### src/rtl/audio_wb_dma_reader_pkg.sv
// Shared audio definitions: DMA reader FSM encoding, frame geometry and the
// audio_data field layout also used by the audio register file.
package audio_wb_dma_reader_pkg;

   typedef enum logic [2:0] {
      ST_IDLE,
      ST_REQ_L,
      ST_WAIT_L,
      ST_REQ_R,
      ST_WAIT_R,
      ST_PUSH,
      ST_DONE
   } dma_state_t;

   localparam logic [31:0] FRAME_STRIDE = 32'd8;
   localparam logic [31:0] CHAN_OFFSET  = 32'd4;

   localparam int SAMPLE_W      = 24;
   localparam int AUD_LEFT_LSB  = 0;
   localparam int AUD_RIGHT_LSB = SAMPLE_W;
   localparam int AUD_DATA_W    = 2 * SAMPLE_W;

   function automatic logic [AUD_DATA_W-1:0] pack_frame(input logic [SAMPLE_W-1:0] left,
                                                        input logic [SAMPLE_W-1:0] right);
      logic [AUD_DATA_W-1:0] f;
      f = '0;
      f[AUD_LEFT_LSB  +: SAMPLE_W] = left;
      f[AUD_RIGHT_LSB +: SAMPLE_W] = right;
      return f;
   endfunction

endpackage

### src/rtl/audio_wb_dma_reader_watchdog.sv
// Bus response watchdog: loaded when a strobe is accepted, counts down while
// waiting for ack/err. TIMEOUT_CYCLES = 0 never expires.
module audio_wb_watchdog #(
   parameter int unsigned TIMEOUT_CYCLES = 255
) (
   input  logic clk,
   input  logic rst,
   input  logic load_i,
   input  logic enable_i,
   output logic expired_o
);

   localparam int unsigned CW = (TIMEOUT_CYCLES < 2) ? 1 : $clog2(TIMEOUT_CYCLES + 1);

   logic [CW-1:0] cnt_q, cnt_d;

   always_comb begin
      cnt_d = cnt_q;
      if (load_i)
         cnt_d = CW'(TIMEOUT_CYCLES);
      else if (enable_i && cnt_q != '0)
         cnt_d = cnt_q - CW'(1);
   end

   always_ff @(posedge clk or negedge rst) begin
      if (!rst) cnt_q <= '0;
      else      cnt_q <= cnt_d;
   end

   // Fires on the last permitted wait cycle, so the wait lasts exactly TIMEOUT_CYCLES.
   assign expired_o = (TIMEOUT_CYCLES != 0) && enable_i && (cnt_q == CW'(1));

endmodule

### src/rtl/audio_wb_dma_reader.sv
// Wishbone pipelined read initiator: fetches {left,right} sample words per
// frame and pushes them into the audio FIFO in place of CPU register writes.
module audio_wb_dma_reader
   import audio_wb_dma_reader_pkg::*;
#(
   parameter int unsigned TIMEOUT_CYCLES = 255,
   parameter int unsigned FRAME_CNT_BITS = 16
) (
   input  logic                      clk,
   input  logic                      rst,
   input  logic                      start,
   input  logic                      abort,
   input  logic                      loop_en,
   input  logic [31:0]               base_addr,
   input  logic [FRAME_CNT_BITS-1:0] num_frames,
   output logic                      busy,
   output logic                      done,
   output logic                      error,
   output logic [FRAME_CNT_BITS-1:0] frames_done,
   output logic [31:0]               wbm_adr_o,
   input  logic [31:0]               wbm_dat_i,
   output logic [3:0]                wbm_sel_o,
   output logic                      wbm_we_o,
   output logic                      wbm_cyc_o,
   output logic                      wbm_stb_o,
   input  logic                      wbm_stall_i,
   input  logic                      wbm_ack_i,
   input  logic                      wbm_err_i,
   output logic [AUD_DATA_W-1:0]     audio_data,
   output logic                      audio_valid,
   input  logic                      fifo_ready
);

   dma_state_t                state_q, state_d;
   logic [31:0]               cur_q, cur_d;
   logic [FRAME_CNT_BITS-1:0] num_q, num_d;
   logic [FRAME_CNT_BITS-1:0] fdone_q, fdone_d;
   logic [SAMPLE_W-1:0]       left_q, left_d;
   logic [SAMPLE_W-1:0]       right_q, right_d;
   logic                      err_q, err_d;
   logic                      abort_pend_q, abort_pend_d;
   logic                      gap_q, gap_d;

   logic                      pend;
   logic                      last_frame;
   logic [FRAME_CNT_BITS-1:0] fdone_inc;
   logic [31:0]               base_aligned;
   logic                      wd_load, wd_en, wd_expired;
   logic                      unused_dat;

   assign pend         = abort | abort_pend_q;
   assign fdone_inc    = fdone_q + FRAME_CNT_BITS'(1);
   assign last_frame   = (fdone_inc == num_q);
   assign base_aligned = {base_addr[31:2], 2'b00};
   assign unused_dat   = ^wbm_dat_i[31:SAMPLE_W];

   audio_wb_watchdog #(
      .TIMEOUT_CYCLES (TIMEOUT_CYCLES)
   ) u_wd (
      .clk       (clk),
      .rst       (rst),
      .load_i    (wd_load),
      .enable_i  (wd_en),
      .expired_o (wd_expired)
   );

   always_comb begin
      state_d      = state_q;
      cur_d        = cur_q;
      num_d        = num_q;
      fdone_d      = fdone_q;
      left_d       = left_q;
      right_d      = right_q;
      err_d        = err_q;
      abort_pend_d = (state_q == ST_IDLE) ? 1'b0 : pend;
      gap_d        = 1'b0;
      wbm_cyc_o    = 1'b0;
      wbm_stb_o    = 1'b0;
      wbm_adr_o    = '0;
      audio_valid  = 1'b0;
      wd_load      = 1'b0;
      wd_en        = 1'b0;

      unique case (state_q)
         ST_IDLE: begin
            if (start) begin
               if (num_frames != '0) begin
                  cur_d   = base_aligned;
                  num_d   = num_frames;
                  err_d   = 1'b0;
                  fdone_d = '0;
                  state_d = ST_REQ_L;
               end else begin
                  state_d = ST_DONE;
               end
            end
         end

         // Only safe abort point on the bus side: nothing has been accepted yet.
         ST_REQ_L: begin
            wbm_adr_o = cur_q;
            if (pend) begin
               state_d = ST_DONE;
            end else begin
               wbm_cyc_o = 1'b1;
               wbm_stb_o = 1'b1;
               if (!wbm_stall_i) begin
                  wd_load = 1'b1;
                  state_d = ST_WAIT_L;
               end
            end
         end

         ST_WAIT_L: begin
            wbm_cyc_o = 1'b1;
            wbm_adr_o = cur_q;
            wd_en     = 1'b1;
            if (wbm_err_i) begin
               err_d   = 1'b1;
               state_d = ST_DONE;
            end else if (wbm_ack_i) begin
               left_d  = wbm_dat_i[SAMPLE_W-1:0];
               gap_d   = 1'b1;
               state_d = ST_REQ_R;
            end else if (wd_expired) begin
               err_d   = 1'b1;
               state_d = ST_DONE;
            end
         end

         // First cycle after the left ack is a bus-idle gap (cyc low).
         ST_REQ_R: begin
            wbm_adr_o = cur_q + CHAN_OFFSET;
            if (!gap_q) begin
               wbm_cyc_o = 1'b1;
               wbm_stb_o = 1'b1;
               if (!wbm_stall_i) begin
                  wd_load = 1'b1;
                  state_d = ST_WAIT_R;
               end
            end
         end

         ST_WAIT_R: begin
            wbm_cyc_o = 1'b1;
            wbm_adr_o = cur_q + CHAN_OFFSET;
            wd_en     = 1'b1;
            if (wbm_err_i) begin
               err_d   = 1'b1;
               state_d = ST_DONE;
            end else if (wbm_ack_i) begin
               right_d = wbm_dat_i[SAMPLE_W-1:0];
               state_d = pend ? ST_DONE : ST_PUSH;
            end else if (wd_expired) begin
               err_d   = 1'b1;
               state_d = ST_DONE;
            end
         end

         ST_PUSH: begin
            if (fifo_ready) begin
               audio_valid = 1'b1;
               cur_d       = cur_q + FRAME_STRIDE;
               fdone_d     = fdone_inc;
               if (!last_frame) begin
                  state_d = ST_REQ_L;
               end else if (loop_en) begin
                  cur_d   = base_aligned;
                  fdone_d = '0;
                  state_d = ST_REQ_L;
               end else begin
                  state_d = ST_DONE;
               end
            end
         end

         ST_DONE: state_d = ST_IDLE;

         default: state_d = ST_IDLE;
      endcase
   end

   always_ff @(posedge clk or negedge rst) begin
      if (!rst) begin
         state_q      <= ST_IDLE;
         cur_q        <= '0;
         num_q        <= '0;
         fdone_q      <= '0;
         left_q       <= '0;
         right_q      <= '0;
         err_q        <= 1'b0;
         abort_pend_q <= 1'b0;
         gap_q        <= 1'b0;
      end else begin
         state_q      <= state_d;
         cur_q        <= cur_d;
         num_q        <= num_d;
         fdone_q      <= fdone_d;
         left_q       <= left_d;
         right_q      <= right_d;
         err_q        <= err_d;
         abort_pend_q <= abort_pend_d;
         gap_q        <= gap_d;
      end
   end

   assign busy        = (state_q != ST_IDLE);
   assign done        = (state_q == ST_DONE);
   assign error       = err_q;
   assign frames_done = fdone_q;
   assign audio_data  = pack_frame(left_q, right_q);
   assign wbm_sel_o   = 4'hF;
   assign wbm_we_o    = 1'b0;

endmodule

### config.mk
export PLATFORM = ihp-sg13g2
export DESIGN_NAME = audio_wb_dma_reader
export DESIGN_NICKNAME = d
export VERILOG_FILES = /design/src/rtl/audio_wb_dma_reader_pkg.sv /design/src/rtl/audio_wb_dma_reader_watchdog.sv /design/src/rtl/audio_wb_dma_reader.sv
export SDC_FILE = /design/constraint.sdc
export NUM_CORES = 1
export LEC_CHECK = 0
export BUFFER_PORTS_ARGS = -buffer_cell sg13g2_buf_2
export CAP_MARGIN = 20
export CORE_AREA = 20 20 211 214
export DETAILED_ROUTE_END_ITERATION = 16
export DIE_AREA = 0 0 231 234
export GPL_TIMING_DRIVEN = 0
export SYNTH_ARGS = -nofsm -noshare
export SYNTH_HDL_FRONTEND = slang
export SYNTH_SLANG_ARGS = --single-unit
### constraint.sdc
create_clock -name clk -period 2 [get_ports clk]
set_input_delay 0 -clock clk [delete_from_list [all_inputs] [get_ports clk]]
set_output_delay 0 -clock clk [all_outputs]
set_load 0.005 [all_outputs]
### ihp-sg13g2_excerpts/config.mk
# Some lines of ihp-sg13g2/config.mk
# The design's config.mk overrides what is set with ?=.
export DONT_USE_CELLS += \
sg13g2_lgcp_1 \
sg13g2_sighold \
sg13g2_slgcp_1 \
sg13g2_dfrbp_2
export IO_PLACER_V ?= Metal2
export IO_PLACER_H ?= Metal3
export CORE_MARGIN ?= 17.5
export PLACE_DENSITY ?= 0.65
export MIN_ROUTING_LAYER    ?= Metal2
export MAX_ROUTING_LAYER    ?= Metal5
### ihp-sg13g2_excerpts/tech.lef
# Some lines of ihp-sg13g2/lef/sg13g2_tech.lef
LAYER Metal1
  TYPE ROUTING ;
  DIRECTION HORIZONTAL ;
  PITCH 0.42 ;
  WIDTH 0.16 ;
END Metal1
LAYER Metal2
  TYPE ROUTING ;
  DIRECTION VERTICAL ;
  PITCH 0.48 ;
  WIDTH 0.20 ;
END Metal2
LAYER Metal3
  TYPE ROUTING ;
  DIRECTION HORIZONTAL ;
  PITCH 0.42 ;
  WIDTH 0.20 ;
END Metal3
LAYER Metal4
  TYPE ROUTING ;
  DIRECTION VERTICAL ;
  PITCH 0.48 ;
  WIDTH 0.20 ;
END Metal4
LAYER Metal5
  TYPE ROUTING ;
  DIRECTION HORIZONTAL ;
  PITCH 0.42 ;
  WIDTH 0.20 ;
END Metal5
# Some lines of ihp-sg13g2/lef/sg13g2_stdcell.lef
SITE CoreSite
  CLASS CORE ;
  SIZE 0.48 BY 3.78 ;
END CoreSite
### ihp-sg13g2_excerpts/setRC.tcl
# Some lines of ihp-sg13g2/setRC.tcl
# Resistance in kohm and capacitance in pF, per um of wire. Final timing uses extracted values instead.
set_layer_rc -layer Metal2 -resistance 2.53519E-03 -capacitance 1.69121E-04
set_layer_rc -layer Metal3 -resistance 1.54329E-03 -capacitance 1.82832E-04
set_layer_rc -layer Metal4 -resistance 6.31424E-04 -capacitance 1.66454E-04
set_layer_rc -layer Metal5 -resistance 6.84051E-04 -capacitance 8.57431E-05
set_wire_rc -signal -resistance 2.07259E-03 -capacitance 1.73072E-04
set_wire_rc -clock -resistance 2.48603E-03 -capacitance 1.44812E-04
### ihp-sg13g2_excerpts/cells.lib
/* Excerpt of the cell library that the flow read, with its values unchanged. It holds, for a
   selection of cell families, the type with the most total area after synthesis. It also covers
   part of the worst setup path after layout. Some of that path's arcs have their delay table, in
   full. Where several tables fit an arc's edges, the slowest sets its delay; tables that set no
   delay on this path are left out. Further tables are examples, with their first few index points
   only. Other cells, attributes and tables are omitted. */
/* ihp-sg13g2/lib/sg13g2_stdcell_typ_1p20V_25C.lib */
library (sg13g2_stdcell_typ_1p20V_25C) {
  delay_model : table_lookup;
  capacitive_load_unit (1,pf);
  leakage_power_unit : "1pW";
  time_unit : "1ns";
  voltage_unit : "1V";
  nom_temperature : 25;
  nom_voltage : 1.2;
  operating_conditions (sg13g2_stdcell_typ_1p20V_25C) {
    process : 1;
    temperature : 25;
    voltage : 1.2;
  }
  power_lut_template (POWER_7x7ds1) {
    variable_1 : input_transition_time;
    variable_2 : total_output_net_capacitance;
  }
  lu_table_template (TIMING_DELAY_7x7ds1) {
    variable_1 : input_net_transition;
    variable_2 : total_output_net_capacitance;
  }
  power_lut_template (passive_POWER_7x1ds1) {
    variable_1 : input_transition_time;
  }
  cell (sg13g2_a21o_1) {
    area : 12.7008;
    pin (X) {
      direction : "output";
      function : "((A1*A2)+B1)";
      timing () {
        related_pin : "A1";
        timing_sense : positive_unate;
        timing_type : combinational;
        when : "!B1";
        cell_fall (TIMING_DELAY_7x7ds1) {
          index_1 ("0.0186, 0.0966, 0.174, 0.3294, 0.6408, 1.263, 2.5074");
          index_2 ("0.001, 0.0234, 0.039, 0.0648, 0.108, 0.18, 0.3");
          values ( \
            "0.0920313, 0.15567, 0.191379, 0.249237, 0.345431, 0.50541, 0.771917", \
            "0.121914, 0.18623, 0.222115, 0.27992, 0.376049, 0.536137, 0.802504", \
            "0.142003, 0.208081, 0.244239, 0.302252, 0.39852, 0.558587, 0.824769", \
            "0.171254, 0.24099, 0.277612, 0.336056, 0.432499, 0.592608, 0.85904", \
            "0.209216, 0.28636, 0.324124, 0.382978, 0.479533, 0.63979, 0.906487", \
            "0.254496, 0.345753, 0.386177, 0.447115, 0.543385, 0.703412, 0.970003", \
            "0.310362, 0.422948, 0.468375, 0.53322, 0.633791, 0.795325, 1.06228" \
          );
        }
      }
    }
    pin (A1) {
      direction : "input";
      capacitance : 0.00271758;
    }
    pin (A2) {
      direction : "input";
      capacitance : 0.00280734;
    }
    pin (B1) {
      direction : "input";
      capacitance : 0.00263163;
    }
  }
  cell (sg13g2_buf_1) {
    area : 7.2576;
    cell_leakage_power : 110.317;
    pin (X) {
      direction : "output";
      function : "A";
    }
    pin (A) {
      direction : "input";
      capacitance : 0.00226339;
    }
  }
  cell (sg13g2_buf_8) {
    area : 23.5872;
    pin (X) {
      direction : "output";
      function : "A";
      timing () {
        related_pin : "A";
        timing_sense : positive_unate;
        timing_type : combinational;
        cell_rise (TIMING_DELAY_7x7ds1) {
          index_1 ("0.0186, 0.0966, 0.174, 0.3294, 0.6408, 1.263, 2.5074");
          index_2 ("0.001, 0.1872, 0.312, 0.5184, 0.864, 1.44, 2.4");
          values ( \
            "0.0558704, 0.128711, 0.172578, 0.244419, 0.365035, 0.565099, 0.898737", \
            "0.0936785, 0.167695, 0.211413, 0.283443, 0.403843, 0.604508, 0.938082", \
            "0.118276, 0.194256, 0.23788, 0.309986, 0.430223, 0.630608, 0.964049", \
            "0.153844, 0.234287, 0.277558, 0.348997, 0.468887, 0.668695, 1.00243", \
            "0.202884, 0.292883, 0.335451, 0.406911, 0.526009, 0.725633, 1.05896", \
            "0.269509, 0.377137, 0.419155, 0.489546, 0.608051, 0.806617, 1.13888", \
            "0.359444, 0.487487, 0.536873, 0.606497, 0.725066, 0.923544, 1.25452" \
          );
        }
      }
    }
    pin (A) {
      direction : "input";
      capacitance : 0.00856578;
    }
  }
  cell (sg13g2_dfrbpq_1) {
    area : 48.9888;
    cell_leakage_power : 510.516;
    pin (Q) {
      direction : "output";
      function : "IQ";
    }
    pin (CLK) {
      direction : "input";
      capacitance : 0.00276968;
      internal_power () {
        rise_power (passive_POWER_7x1ds1) {
          index_1 ("0.0186, 0.0966");
          values ( \
            "0.0110468, 0.0106605" \
          );
        }
      }
    }
    pin (D) {
      direction : "input";
      capacitance : 0.00141962;
    }
    pin (RESET_B) {
      direction : "input";
      capacitance : 0.00508666;
    }
    ff (IQ,IQN) {
      clear : "RESET_B'";
      clocked_on : "CLK";
      next_state : "D";
    }
  }
  cell (sg13g2_mux2_1) {
    area : 18.144;
    cell_leakage_power : 246.339;
    pin (X) {
      direction : "output";
      function : "(!S*A0)+(S*A1)";
      internal_power () {
        related_pin : "S";
        rise_power (POWER_7x7ds1) {
          index_1 ("0.0186, 0.0966, 0.174");
          index_2 ("0.001, 0.0234, 0.039");
          values ( \
            "0.00907677, 0.00945737, 0.00948487", \
            "0.00898543, 0.00934673, 0.00940513", \
            "0.00895423, 0.00924473, 0.00930633" \
          );
        }
      }
    }
    pin (A0) {
      direction : "input";
      capacitance : 0.00278055;
    }
    pin (A1) {
      direction : "input";
      capacitance : 0.00288461;
    }
    pin (S) {
      direction : "input";
      capacitance : 0.00505031;
    }
  }
  cell (sg13g2_o21ai_1) {
    area : 9.072;
    cell_leakage_power : 126.64;
    pin (Y) {
      direction : "output";
      function : "!((A1+A2)*B1)";
    }
    pin (A1) {
      direction : "input";
      capacitance : 0.00337155;
    }
    pin (A2) {
      direction : "input";
      capacitance : 0.0033406;
    }
    pin (B1) {
      direction : "input";
      capacitance : 0.00320963;
    }
  }
}
; Cells and area after synthesis, for the excerpt's cell types
[synth_cells_by_type]
columns = cell_type, count, total_area_um2
row1 = dfrbpq_1, 124, 6074.6
row2 = mux2_1, 88, 1596.7
row3 = o21ai_1, 79, 716.7
row4 = buf_1, 74, 537.1
row5 = a21o_1, 25, 317.5
row6 = buf_8, 11, 259.5
row7 = other types (32), 487, 4822.9
row8 = total, 888, 14325.0

; Cell delays on the worst setup path of the routed design
; Loads are pin plus wire capacitance. Wire resistance can move a delay away from a plain table lookup.
[layout_launch]
kind = register to register
launch_clk_at_ns = 0.3686
[layout_arcs]
columns = cell_type, pins, edges, wire_delay_in_ns, input_transition_ns, fanout, output_load_pF, arc_delay_ns, t_out_ns
row1 = dfrbpq_2, CLK to Q, rise to rise, 0.0000, 0.0254, 3, 0.0163, 0.1947, 0.5633
row2 = buf_8, A to X, rise to rise, 0.0002, 0.0460, 6, 0.0263, 0.0790, 0.6425
row3 = nand4_1, D to Y, rise to fall, 0.0003, 0.0272, 2, 0.0177, 0.2184, 0.8612
row4 = nor4_2, B to Y, fall to rise, 0.0005, 0.2200, 3, 0.0127, 0.2281, 1.0897
row5 = buf_1, A to X, rise to rise, 0.0002, 0.1733, 1, 0.0032, 0.1101, 1.2000
row6 = or4_1, A to X, rise to rise, 0.0000, 0.0293, 1, 0.0114, 0.1057, 1.3058
row7 = nand4_1, C to Y, rise to fall, 0.0002, 0.0583, 1, 0.0146, 0.2018, 1.5078
row8 = and4_2, A to X, fall to fall, 0.0004, 0.1892, 3, 0.0141, 0.1665, 1.6747
row9 = a21o_1, A1 to X, fall to fall, 0.0001, 0.0418, 1, 0.0102, 0.1272, 1.8021
row10 = buf_8, A to X, fall to fall, 0.0001, 0.0493, 4, 0.0497, 0.0946, 1.8968
row11 = buf_16, A to X, fall to fall, 0.0007, 0.0337, 3, 0.0300, 0.0754, 1.9729
row12 = buf_16, A to X, fall to fall, 0.0006, 0.0219, 3, 0.0305, 0.0699, 2.0434
row13 = buf_16, A to X, fall to fall, 0.0003, 0.0216, 2, 0.0372, 0.0709, 2.1146
row14 = buf_16, A to X, fall to fall, 0.0005, 0.0227, 8, 0.0362, 0.0713, 2.1864
row15 = buf_1, A to X, fall to fall, 0.0002, 0.0226, 1, 0.0066, 0.0683, 2.2549
row16 = nand3_1, A to Y, fall to rise, 0.0001, 0.0298, 1, 0.0038, 0.0373, 2.2923
row17 = nand3_1, A to Y, rise to fall, 0.0000, 0.0640, 1, 0.0027, 0.0698, 2.3621
[layout_capture]
arrival_time_ns = 2.3621
required_time_ns = 2.2480
path_slack_ns = -0.1140

==> results.sh <==
export IMPL_core_area_mm2=0.0360
export IMPL_grt_pass1_vias=7984
export IMPL_clock_sinks=124
export IMPL_violations="fanout limit, setup timing"
export IMPL_finalHoldViolCount=0
export IMPL_cts_tree="done"
export IMPL_path_max_fanout=8
export IMPL_gr_total_overflow=0
export IMPL_tap_cells=0
export IMPL_syn_cell_area_mm2=0.0143
export IMPL_syn_avg_cell_area_um2=16.1
export IMPL_slowest_delay_ns=0.23
export IMPL_path_class="reg2reg"
export IMPL_die_height_um=234
export IMPL_wl_per_cell_um=31.1
export IMPL_ys_flop_type="dfrbpq_1"
export IMPL_syn_to_final_growth_pct=44.4
export IMPL_ios=196
export IMPL_crit_top_cell="buf_16"
export IMPL_max_slew_margin_rel=0.860
export IMPL_synthDistinctLibCells=38
export IMPL_drtAntennaViolNets=0
export IMPL_outcome="finished with violations"
export IMPL_drtPass1Iterations=4
export IMPL_cts_made_buffers=49
export IMPL_ctsHtreeMaxLevel=5
export IMPL_setup_viol=46
export IMPL_grt_pass1_wl_mm=59.2
export IMPL_final_common_cell="buf_2"
export IMPL_grt_max_degree=17
export IMPL_viasPerCell=6.04
export IMPL_fin_skew_ns=0.00668
export IMPL_yosys_warnings=1
export IMPL_crit_slowest_cell="nor4_2"
export IMPL_synth_seq_cells=124
export IMPL_setup_ws_ns=-0.114
export IMPL_mostFrequentLayoutCells="buf_2 (201), buf_1 (164), dfrbpq_1 (108)"
export IMPL_startpoint_type="flop"
export IMPL_num_antenna_cells=0
export IMPL_synth_cells=888
export IMPL_vias=8038
export IMPL_layout_nets=1417
export IMPL_dp_cells=1137
export IMPL_clock_latency_ns=0.37
export IMPL_clkTransAtPathRegs_ns=0.03
export IMPL_hold_path_class="in2reg"
export IMPL_dp_final_hpwl_mm=30.3
export IMPL_ys_seq_area_frac=0.424
export IMPL_totalWireLength_mm=41.4
export IMPL_maxCapViolCount=0
export IMPL_yosysTopAreaCellShare=0.424
export IMPL_synth_largest_area_cell="dfrbpq_1"
export IMPL_grt_total_usage=0.0969
export IMPL_cts_root_buf="buf_8"
export IMPL_drive_gt1_frac=0.265
export IMPL_portBuffers=178
export IMPL_max_freq_mhz=473
export IMPL_cp_cell_sequence="buf_8 > nand4_1 > nor4_2 > buf_1 > or4_1 > nand4_1 > and4_2 > a21o_1 > buf_8 > buf_16 > buf_16 > buf_16 > buf_16 > buf_1 > nand3_1 > nand3_1"
export IMPL_power_density_mw_per_mm2=694
export IMPL_placed_cell_area_mm2=0.0165
export IMPL_initial_core_util=0.398
export IMPL_drt_initial_drc_count=589
export IMPL_end_kind="flop"
export IMPL_clockBufferDepth=3
export IMPL_maxSlewViolCount=0
export IMPL_stdcell_area_mm2=0.0207
export IMPL_period_needed_ns=2.11
export IMPL_finalHoldWorstSlack_ns=0.0248
export IMPL_worstMarginPinSlew_ns=0.351
export IMPL_nFillCells=1897
export IMPL_fp_row_count=50
export IMPL_required_ns=2.25
export IMPL_fanout_violations=1
export IMPL_cp_arrival_ns=2.36
export IMPL_die_w_um=231
export IMPL_p_leak_uw=1.15
export IMPL_synthTopCellsByArea="dfrbpq_1 (42%), mux2_1 (11%), o21ai_1 (5.0%), buf_1 (3.7%), xnor2_1 (3.4%)"
export IMPL_fin_cells=1330
export IMPL_peakVddDrop_uv=37500
export IMPL_rsz0062_at_grt="true"
export IMPL_remaining_drc_errors=0
export IMPL_fin_crit_sh=1.06
export IMPL_gp_congestion=0.547
export IMPL_die_area_mm2=0.0541
export IMPL_antenna_found_initial=0
## cell type report
cell class,count,area [µm²],share of cell area
Clock buffer,49,1500,0.0727
Timing Repair Buffer,406,4680,0.226
Clock inverter,4,21.8,0.00105
Tie cell,7,50.8,0.00246
Inverter,66,363,0.0175
Multi-Input combinational cell,587,6810,0.329
Sequential cell,124,6100,0.295
Buffer,87,1160,0.0560
## timing repair
item	in CTS	in global routing
setup endpoints to repair	82	79
pin swaps	26	57
hold buffers	73	0
cloned	0	0
gates resized for setup	73	69
setup buffers	34	56
endpoints found under the hold margin	98	0
## final timing paths
kind | startpoint | to | slack (ns) | cells past startpoint
max in group asynchronous | rst | num_q[15]$_DFFE_PN0P_ | 1.35 | 4
hold reg to reg | cur_q[6]$_DFFE_PN0P_ | cur_q[6]$_DFFE_PN0P_ | 0.30 | 2
min in group asynchronous | rst | cur_q[8]$_DFFE_PN0P_ | 0.04 | 2
setup reg to reg | frames_done[1]$_DFFE_PN0P_ | cur_q[21]$_DFFE_PN0P_ | -0.11 | 16
setup / recovery | frames_done[1]$_DFFE_PN0P_ | cur_q[21]$_DFFE_PN0P_ | -0.11 | 16
hold / removal | wbm_stall_i | u_wd.cnt_q[6]$_DFFE_PN0P_ | 0.02 | 4
## critical path: cells and delay by family (launching register included)
| family | cells | cell delay (ns) |
|---|---|---|
| flip-flops | 1 | 0.19 |
| buffers and inverters | 8 | 0.64 |
| AO/OA/AOI/OAI | 1 | 0.13 |
| AND/OR/NAND/NOR | 7 | 1.04 |
## metal layers
metal | vias to the layer above | track usage | wire [µm]
Metal1 | 4037 | - | -
Metal2 | 3697 | 0.243 | 21800
Metal3 | 297 | 0.153 | 17700
Metal4 | 7 | 0.00195 | 1860
Metal5 | - | 0 | 55
## per-stage QoR
| stage | setup WS (ns) | utilization | setup TNS (ns) | total power [µW] |
|---|---|---|---|---|
| 3_3_place_gp | -0.150 | 0.444 | -2.62 | 9830 |
| 5_1_grt | -0.201 | 0.574 | -7.16 | 15000 |
| 4_1_cts | -0.159 | 0.547 | -0.606 | 13700 |
| 6_report | -0.114 | 0.574 | -2.62 | 14300 |
| 3_5_place_dp | -0.725 | 0.457 | -24.07 | 10100 |
| 2_1_floorplan | 0.235 | - | 0 | 8010 |
## Yosys cell counts (4+ instances only)
cell / count
dfrbpq_1: 124
mux2_1: 88
o21ai_1: 79
buf_1: 74
nand2_1: 67
inv_1: 66
nand3_1: 48
a22oi_1: 41
xnor2_1: 34
nor2_1: 28
nand4_1: 26
a21o_1: 25
and2_1: 19
nor3_1: 19
buf_2: 16
nor4_1: 15
a21oi_1: 14
nor2b_1: 14
or4_1: 14
buf_8: 11
and4_1: 9
nand2b_1: 8
xor2_1: 8
and3_1: 7
buf_16: 4
buf_4: 4
or2_1: 4
or3_1: 4
## state kept, by name (all words and copies together) (netlist names), 3 cells and up
register     flops
left_q          24
cur_q           30
frames_done     16
u_wd.cnt_q       8
num_q           16
state_q          3
right_q         24
## logic make-up after synthesis
logic type | synth area share
compound gates | 0.116
xor+xnor | 0.0426
buf+inv | 0.108
flops | 0.424
mux | 0.113
other cells | 0.00101
simple gates | 0.196
## where the power goes
part	total, µW	switching (µW)	internal (µW)
Clock	3370	996	2370
Sequential	5270	468	4800
Combinational	5710	2780	2930
Note: power is estimated with default switching activity, not from simulation.
